<file path="config.mk">
export PLATFORM = asap7
export DESIGN_NAME = collatz_wb_bridge
export DESIGN_NICKNAME = d
export VERILOG_FILES = /design/src/rtl/collatz_pkg.sv /design/src/rtl/collatz_run_monitor.sv /design/src/rtl/collatz_wb_bridge.sv
export SDC_FILE = /design/constraint.sdc
export NUM_CORES = 1
export LEC_CHECK = 0
export ABC_AREA = 1
export BUFFER_PORTS_ARGS = -buffer_cell BUFx4_ASAP7_75t_R
export CAP_MARGIN = 20
export CORE_ASPECT_RATIO = 0.9
export CORE_MARGIN = 0.5
export CORE_UTILIZATION = 40
export CORNER = BC
export CTS_BUF_LIST = BUFx8_ASAP7_75t_R BUFx16f_ASAP7_75t_R
export CTS_CLUSTER_DIAMETER = 30
export DETAILED_ROUTE_END_ITERATION = 8
export GPL_TIMING_DRIVEN = 0
export PLACE_DENSITY = 0.62
export SYNTH_ARGS = -nofsm -noshare
export SYNTH_HDL_FRONTEND = slang
export SYNTH_HIERARCHICAL = 1
export SYNTH_MINIMUM_KEEP_SIZE = 0
export SYNTH_SLANG_ARGS = --single-unit
</file>
<file path="constraint.sdc">
# times in ps, capacitances in fF
create_clock -name wb_clk_i -period 590 [get_ports wb_clk_i]
set_clock_uncertainty 15 [all_clocks]
set_input_delay 147.5 -clock wb_clk_i [delete_from_list [all_inputs] [get_ports wb_clk_i]]
set_output_delay 147.5 -clock wb_clk_i [all_outputs]
set_load 0.5 [all_outputs]
</file>
<file path="src/rtl/collatz_pkg.sv">
// Shared constants for the collatz Wishbone bridge: register map, STATUS/CTRL
// bit positions and the run-control state encoding.
package collatz_pkg;

    localparam int WIDTH = 16;

    localparam logic [1:0] REG_CTRL   = 2'd0;
    localparam logic [1:0] REG_STATUS = 2'd1;
    localparam logic [1:0] REG_STEPS  = 2'd2;
    localparam logic [1:0] REG_PEAK   = 2'd3;

    localparam int CTRL_GO_BIT     = 16;
    localparam int CTRL_IRQ_EN_BIT = 17;

    localparam int ST_BUSY_BIT  = 16;
    localparam int ST_DONE_BIT  = 17;
    localparam int ST_ERR_BIT   = 18;
    localparam int ST_STATE_LSB = 19;

    typedef enum logic [1:0] {
        IDLE   = 2'd0,
        LAUNCH = 2'd1,
        WAIT   = 2'd2,
        RUN    = 2'd3
    } state_e;

endpackage

</file>
<file path="src/rtl/collatz_run_monitor.sv">
// Observes the core value while a run is active: counts value changes
// (saturating) and tracks the largest value seen, starting from the seed.
module collatz_run_monitor
    import collatz_pkg::*;
#(
    parameter int W = WIDTH
) (
    input  logic         clk,
    input  logic         rst,
    input  logic         clear,
    input  logic         enable,
    input  logic [W-1:0] seed,
    input  logic [W-1:0] x,
    output logic [31:0]  steps,
    output logic [W-1:0] peak
);

    logic [W-1:0] prev_r;
    logic [31:0]  steps_r;
    logic [W-1:0] peak_r;

    // Previous-value history, step counter and peak tracker.
    always_ff @(posedge clk) begin
        if (rst) begin
            prev_r  <= {W{1'b0}};
            steps_r <= 32'd0;
            peak_r  <= {W{1'b0}};
        end else begin
            prev_r <= x;
            if (clear) begin
                steps_r <= 32'd0;
                peak_r  <= seed;
            end else if (enable && (x != prev_r)) begin
                if (steps_r != 32'hFFFF_FFFF) begin
                    steps_r <= steps_r + 32'd1;
                end
                if (x > peak_r) begin
                    peak_r <= x;
                end
            end
        end
    end

    assign steps = steps_r;
    assign peak  = peak_r;

endmodule

</file>
<file path="src/rtl/collatz_wb_bridge.sv">
// Wishbone classic slave that launches the collatz core, records the run
// statistics and raises a completion interrupt.
module collatz_wb_bridge
    import collatz_pkg::*;
#(
    parameter logic [31:0] BASE_ADDR     = 32'h3000_0000,
    parameter int          WIDTH         = collatz_pkg::WIDTH,
    parameter int          START_TIMEOUT = 4
) (
    input  logic             wb_clk_i,
    input  logic             wb_rst_i,
    input  logic             wbs_cyc_i,
    input  logic             wbs_stb_i,
    input  logic             wbs_we_i,
    input  logic [3:0]       wbs_sel_i,
    input  logic [31:0]      wbs_adr_i,
    input  logic [31:0]      wbs_dat_i,
    output logic             wbs_ack_o,
    output logic [31:0]      wbs_dat_o,
    output logic             irq_o,
    output logic             core_st_o,
    output logic [WIDTH-1:0] core_co_o,
    input  logic [WIDTH-1:0] core_x_i,
    input  logic             core_bs_i
);

    state_e            state_r, state_nx;
    logic [WIDTH-1:0]  seed_r;
    logic              irq_en_r, done_r, err_r;
    logic [7:0]        tmo_r;
    logic              hit_s, acc_s, wr_s, ctrl_wr_s, status_wr_s, go_s;
    logic              launch_s, go_err_s, tmo_s, done_set_s;
    logic [1:0]        reg_sel_s;
    logic [31:0]       rdata_s, steps_s;
    logic [WIDTH-1:0]  peak_s;
    logic              unused_s;

    assign hit_s       = wbs_cyc_i & wbs_stb_i & (wbs_adr_i[31:4] == BASE_ADDR[31:4]);
    assign acc_s       = hit_s & ~wbs_ack_o;
    assign wr_s        = acc_s & wbs_we_i & (wbs_sel_i == 4'hF);
    assign reg_sel_s   = wbs_adr_i[3:2];
    assign ctrl_wr_s   = wr_s & (reg_sel_s == REG_CTRL);
    assign status_wr_s = wr_s & (reg_sel_s == REG_STATUS);
    assign go_s        = ctrl_wr_s & wbs_dat_i[CTRL_GO_BIT];
    assign unused_s    = &{1'b0, wbs_adr_i[1:0], wbs_dat_i[31:19]};

    // Run-control state register.
    always_ff @(posedge wb_clk_i) begin
        if (wb_rst_i) begin
            state_r <= IDLE;
        end else begin
            state_r <= state_nx;
        end
    end

    // Next state plus launch / error / completion strobes; go outside IDLE is an error.
    always_comb begin
        state_nx   = state_r;
        launch_s   = 1'b0;
        go_err_s   = 1'b0;
        tmo_s      = 1'b0;
        done_set_s = 1'b0;
        case (state_r)
            IDLE: begin
                if (go_s) begin
                    if (!core_bs_i && (wbs_dat_i[WIDTH-1:0] != {WIDTH{1'b0}})) begin
                        launch_s = 1'b1;
                        state_nx = LAUNCH;
                    end else begin
                        go_err_s = 1'b1;
                    end
                end else begin
                    state_nx = IDLE;
                end
            end
            LAUNCH: begin
                go_err_s = go_s;
                state_nx = WAIT;
            end
            WAIT: begin
                go_err_s = go_s;
                if (core_bs_i) begin
                    state_nx = RUN;
                end else if (tmo_r == 8'(START_TIMEOUT - 1)) begin
                    tmo_s    = 1'b1;
                    state_nx = IDLE;
                end else begin
                    state_nx = WAIT;
                end
            end
            RUN: begin
                go_err_s = go_s;
                if (!core_bs_i) begin
                    done_set_s = 1'b1;
                    state_nx   = IDLE;
                end else begin
                    state_nx = RUN;
                end
            end
            default: begin
                state_nx = IDLE;
            end
        endcase
    end

    // Register read multiplexer.
    always_comb begin
        rdata_s = 32'h0;
        case (reg_sel_s)
            REG_CTRL: begin
                rdata_s[WIDTH-1:0]      = seed_r;
                rdata_s[CTRL_IRQ_EN_BIT] = irq_en_r;
            end
            REG_STATUS: begin
                rdata_s[WIDTH-1:0]          = core_x_i;
                rdata_s[ST_BUSY_BIT]        = core_bs_i;
                rdata_s[ST_DONE_BIT]        = done_r;
                rdata_s[ST_ERR_BIT]         = err_r;
                rdata_s[ST_STATE_LSB +: 2]  = state_r;
            end
            REG_STEPS: begin
                rdata_s = steps_s;
            end
            REG_PEAK: begin
                rdata_s[WIDTH-1:0] = peak_s;
            end
            default: begin
                rdata_s = 32'h0;
            end
        endcase
    end

    // Bus response, control/status registers, core handshake and interrupt.
    always_ff @(posedge wb_clk_i) begin
        if (wb_rst_i) begin
            wbs_ack_o <= 1'b0;
            wbs_dat_o <= 32'h0;
            irq_o     <= 1'b0;
            core_st_o <= 1'b0;
            core_co_o <= {WIDTH{1'b0}};
            seed_r    <= {WIDTH{1'b0}};
            irq_en_r  <= 1'b0;
            done_r    <= 1'b0;
            err_r     <= 1'b0;
            tmo_r     <= 8'd0;
        end else begin
            wbs_ack_o <= acc_s;
            wbs_dat_o <= (acc_s && !wbs_we_i) ? rdata_s : 32'h0;
            core_st_o <= (state_nx == LAUNCH);
            irq_o     <= done_r & irq_en_r;
            tmo_r     <= (state_r == WAIT) ? (tmo_r + 8'd1) : 8'd0;
            if (launch_s) begin
                core_co_o <= wbs_dat_i[WIDTH-1:0];
            end
            if (ctrl_wr_s) begin
                irq_en_r <= wbs_dat_i[CTRL_IRQ_EN_BIT];
                if (state_r == IDLE) begin
                    seed_r <= wbs_dat_i[WIDTH-1:0];
                end
            end
            if (done_set_s) begin
                done_r <= 1'b1;
            end else if (launch_s || (status_wr_s && wbs_dat_i[ST_DONE_BIT])) begin
                done_r <= 1'b0;
            end
            if (go_err_s || tmo_s) begin
                err_r <= 1'b1;
            end else if (status_wr_s && wbs_dat_i[ST_ERR_BIT]) begin
                err_r <= 1'b0;
            end
        end
    end

    collatz_run_monitor #(.W(WIDTH)) u_monitor (
        .clk    (wb_clk_i),
        .rst    (wb_rst_i),
        .clear  (launch_s),
        .enable (state_r == RUN),
        .seed   (wbs_dat_i[WIDTH-1:0]),
        .x      (core_x_i),
        .steps  (steps_s),
        .peak   (peak_s)
    );

endmodule

</file>
==> out/results.tsv <==
stage	metric	value	unit
status	status	finished, final reports clean	
clocking	TritonCTS clock tree	done	
die	Die Ht	18.68	um
detailed_routing	average wire per standard cell	2.002	um
finish	share of cells above drive strength 1	30.73	%
sta	Tmin final	399.5	ps
yosys	Seq cells post-synth	144	
yosys	cell taking the most area after synthesis	DFFHQNx1	
run	Max Cap Viol	0	
yosys	asr flop ratio synth	0	%
clocking	worst skew pair latency	60	ps
sta	final hold vios	0	
yosys	syn_nets	1202	
placement	hpwl dp	2233	um
critical_path	WP data required	625	ps
global_route	first-pass GRT wire length	4381	um
detailed_routing	M2 wire length	1234	um
sta	final setup vio count	0	
critical_path	crit-path max FO	10	
clocking	clk sinks	144	
sta	Max-slew headroom	74.36	%
yosys	synth top area cells	DFFHQNx1, AOI21x1, NOR2x1	
power_and_ir_drop	Max VDD drop	2.547	mV
sta	Setup TNS Final	0	ps
critical_path	most used cell, CP	BUFx6f	
finish	Syn-to-layout area delta	16.66	%
clocking	Clock Path Buffers	2	
clocking	Num CTS Buffers	17	
detailed_routing	vias	9069	
critical_path	CP peak stage delay	38	ps
global_route	GRT overflow	0	
global_route	vias in the first global route	8533	
sta	fin. max-slew vios	0	
critical_path	endpoint class of the critical path	register	
yosys	Post-Syn Area per Cell	0.1249	sq um
global_route	Tot GR Track Use	9.063	%
clocking	Clk pin slew, worst setup/hold paths	10	ps
die	die width	20.64	um
yosys	Main synth FF type	DFFHQNx1	
detailed_routing	number of DRC markers in iteration 0	147	
yosys	area fraction of the dominant cell type after synthesis	30.24	%
sta	setup slack after layout	190.5	ps
placement	Port-buffer cells	122	
finish	ANT cells	0	
die	Core Area	343.1	sq um
placement	Setup WS pre-CTS	136.0	ps
clocking	setup repair bufs after CTS	0	
critical_path	Worst Setup Path Type	primary input to register	
sta	unrepaired setup endpoints after global routing	no	
die	Initial Utilization	40.48	%
critical_path	WP data arrival	435	ps
yosys	Synth warnings	33	
power_and_ir_drop	Lkg Pwr	107.8	nW
power_and_ir_drop	PD cells	5873	nW/um^2
global_route	largest net degree at the start of global routing	17	
detailed_routing	Initial DRT Pass Iterations	3	
detailed_routing	DR DRC count	0	
worst_hold_path	Hold WC Path Type	register to register	
detailed_routing	M3 wire length	1314	um
placement	routability cong.	0.5627	
critical_path	Worst setup SP type	primary input	
yosys	post-synth cell types	43	
sta	Fmax	2503	MHz
detailed_routing	Via density	6.496	
detailed_routing	DRT antenna net count	0	
die	# IOs	141	
clocking	post-CTS sizing	0	
yosys	most common cell in the synthesized netlist	INVx1	
critical_path	cell breakdown of the critical path	BUFx4 > NOR2x1 > AND3x1 > NAND3x1 > OA21x2 > BUFx12f > BUFx6f > AND2x2 > BUFx2 > INVx1 > OAI21x1 > BUFx6f > NAND2x1 > AOI21x1	
yosys	post-synthesis sequential area ratio	30.24	%
sta	crit share post-route	67.71	%
clocking	Root Buffer	BUFx8	
die	row count	65	
sta	worst-margin pin slew	82.06	ps
yosys	Post-Syn Instances	1112	
yosys	Synth Cell Area	138.9	sq um
clocking	H-tree Lvls	4	
die	Die Footprint	385.4	sq um
clocking	Hold-fix buffers, CTS	0	
finish	Final #Nets	1343	
critical_path	slowest CP cell	OAI21x1	
yosys	commonest cells in the netlist	INVx1, DFFHQNx1, NOR2x1, NAND2x1, AOI21x1	
detailed_routing	final wirelength	2795	um
detailed_routing	M4 wire len	198	um
## sequential cells by signal, summed over array words and instances, names as in the netlist
register / count
u_monitor/prev_r: 16
u_monitor/steps: 32
seed_r: 16
irq_en_r: 1
core_co_o: 16
state_r: 2
err_r: 1
done_r: 1
u_monitor/peak: 16
irq_o: 1
wbs_dat_o: 32
core_st_o: 1
wbs_ack_o: 1
tmo_r: 8
## final cells by class
| class | instances | area (sq um) |
|---|---|---|
| clock inverters | 11 | 0.7436 |
| inverters | 198 | 8.981 |
| multi-input cells | 724 | 81.53 |
| repair buffers | 122 | 12.45 |
| well taps | 130 | 3.791 |
| plain buffers | 46 | 6.357 |
| flip-flops and latches | 144 | 41.99 |
| clock buffers | 21 | 6.153 |
| fillers | 1771 | 181.1 |
## report_power, final
part           switching [mW]  internal, mW  total (mW)
Sequential            0.00106         0.371       0.372
Clock                   0.174         0.304       0.478
Combinational          0.0563        0.0451       0.101
## kinds of logic after synthesis
group	share of synthesized area (%)
xor gates and xnor gates	6.069
buffers and inverters	11.05
and+or+nand+nor	32.24
DFF	30.24
AOI/OAI and AO/OA	20.40
## cells in the final DEF, fill, tap and decap left out, drive strengths merged, types with 2 or more instances in the layout
cell type    n
AOI21       93
AND2        45
AND5         2
NAND3       29
NOR3         8
DFFHQN     144
OAI21       73
OR4          7
AO32         2
INV        209
AND3        37
OA21        21
AOI221       3
XNOR2       18
AO21        24
AND4         8
NOR2       141
BUF        189
AO22        26
NAND2      148
XOR2        34
## stage by stage
stage	utilization, %	hold WS (ps)	instances	power, mW	instance area [sq um]
floorplan	-	18.87	1112	0.4488	138.9
global placement	45.21	20.55	1364	0.4836	155.1
detailed placement	45.21	20.93	1364	0.4841	155.1
CTS	47.22	21.17	1396	0.9581	162.0
global route	47.22	22.08	1396	0.9716	162.0
finish	47.22	20.94	1396	0.9515	162.0
## per-layer routing
layer / share of wire, % / vias to the layer above / GRT usage (%)
M7: 0 / - / 0
M1: - / 3767 / -
M2: 44 / 4858 / 21.75
M5: 1.7 / 0 / 1.734
M3: 47 / 375 / 17.63
M6: 0 / 0 / 0
M4: 7.1 / 69 / 2.964
## worst paths after layout
kind | startpoint | end | slack [ps] | cells past startpoint
worst min-delay path | seed_r[4]$_SDFFE_PP0P_ | seed_r[4]$_SDFFE_PP0P_ | 21 | 1
worst min register to register | seed_r[4]$_SDFFE_PP0P_ | seed_r[4]$_SDFFE_PP0P_ | 21 | 1
worst max register to register | wbs_ack_o$_SDFF_PP0_ | u_monitor/peak[11]$_SDFFE_PP0P_ | 252 | 13
worst max-delay path | wbs_dat_i[8] | u_monitor/peak[11]$_SDFFE_PP0P_ | 191 | 14
## worst max-delay path: cells and delay by family
family                 cells  cell delay, ps
buffers and inverters      6             139
and+or+nand+nor            5              65
AOI/OAI and AO/OA          3              69
(Power assumes the default switching activity.)
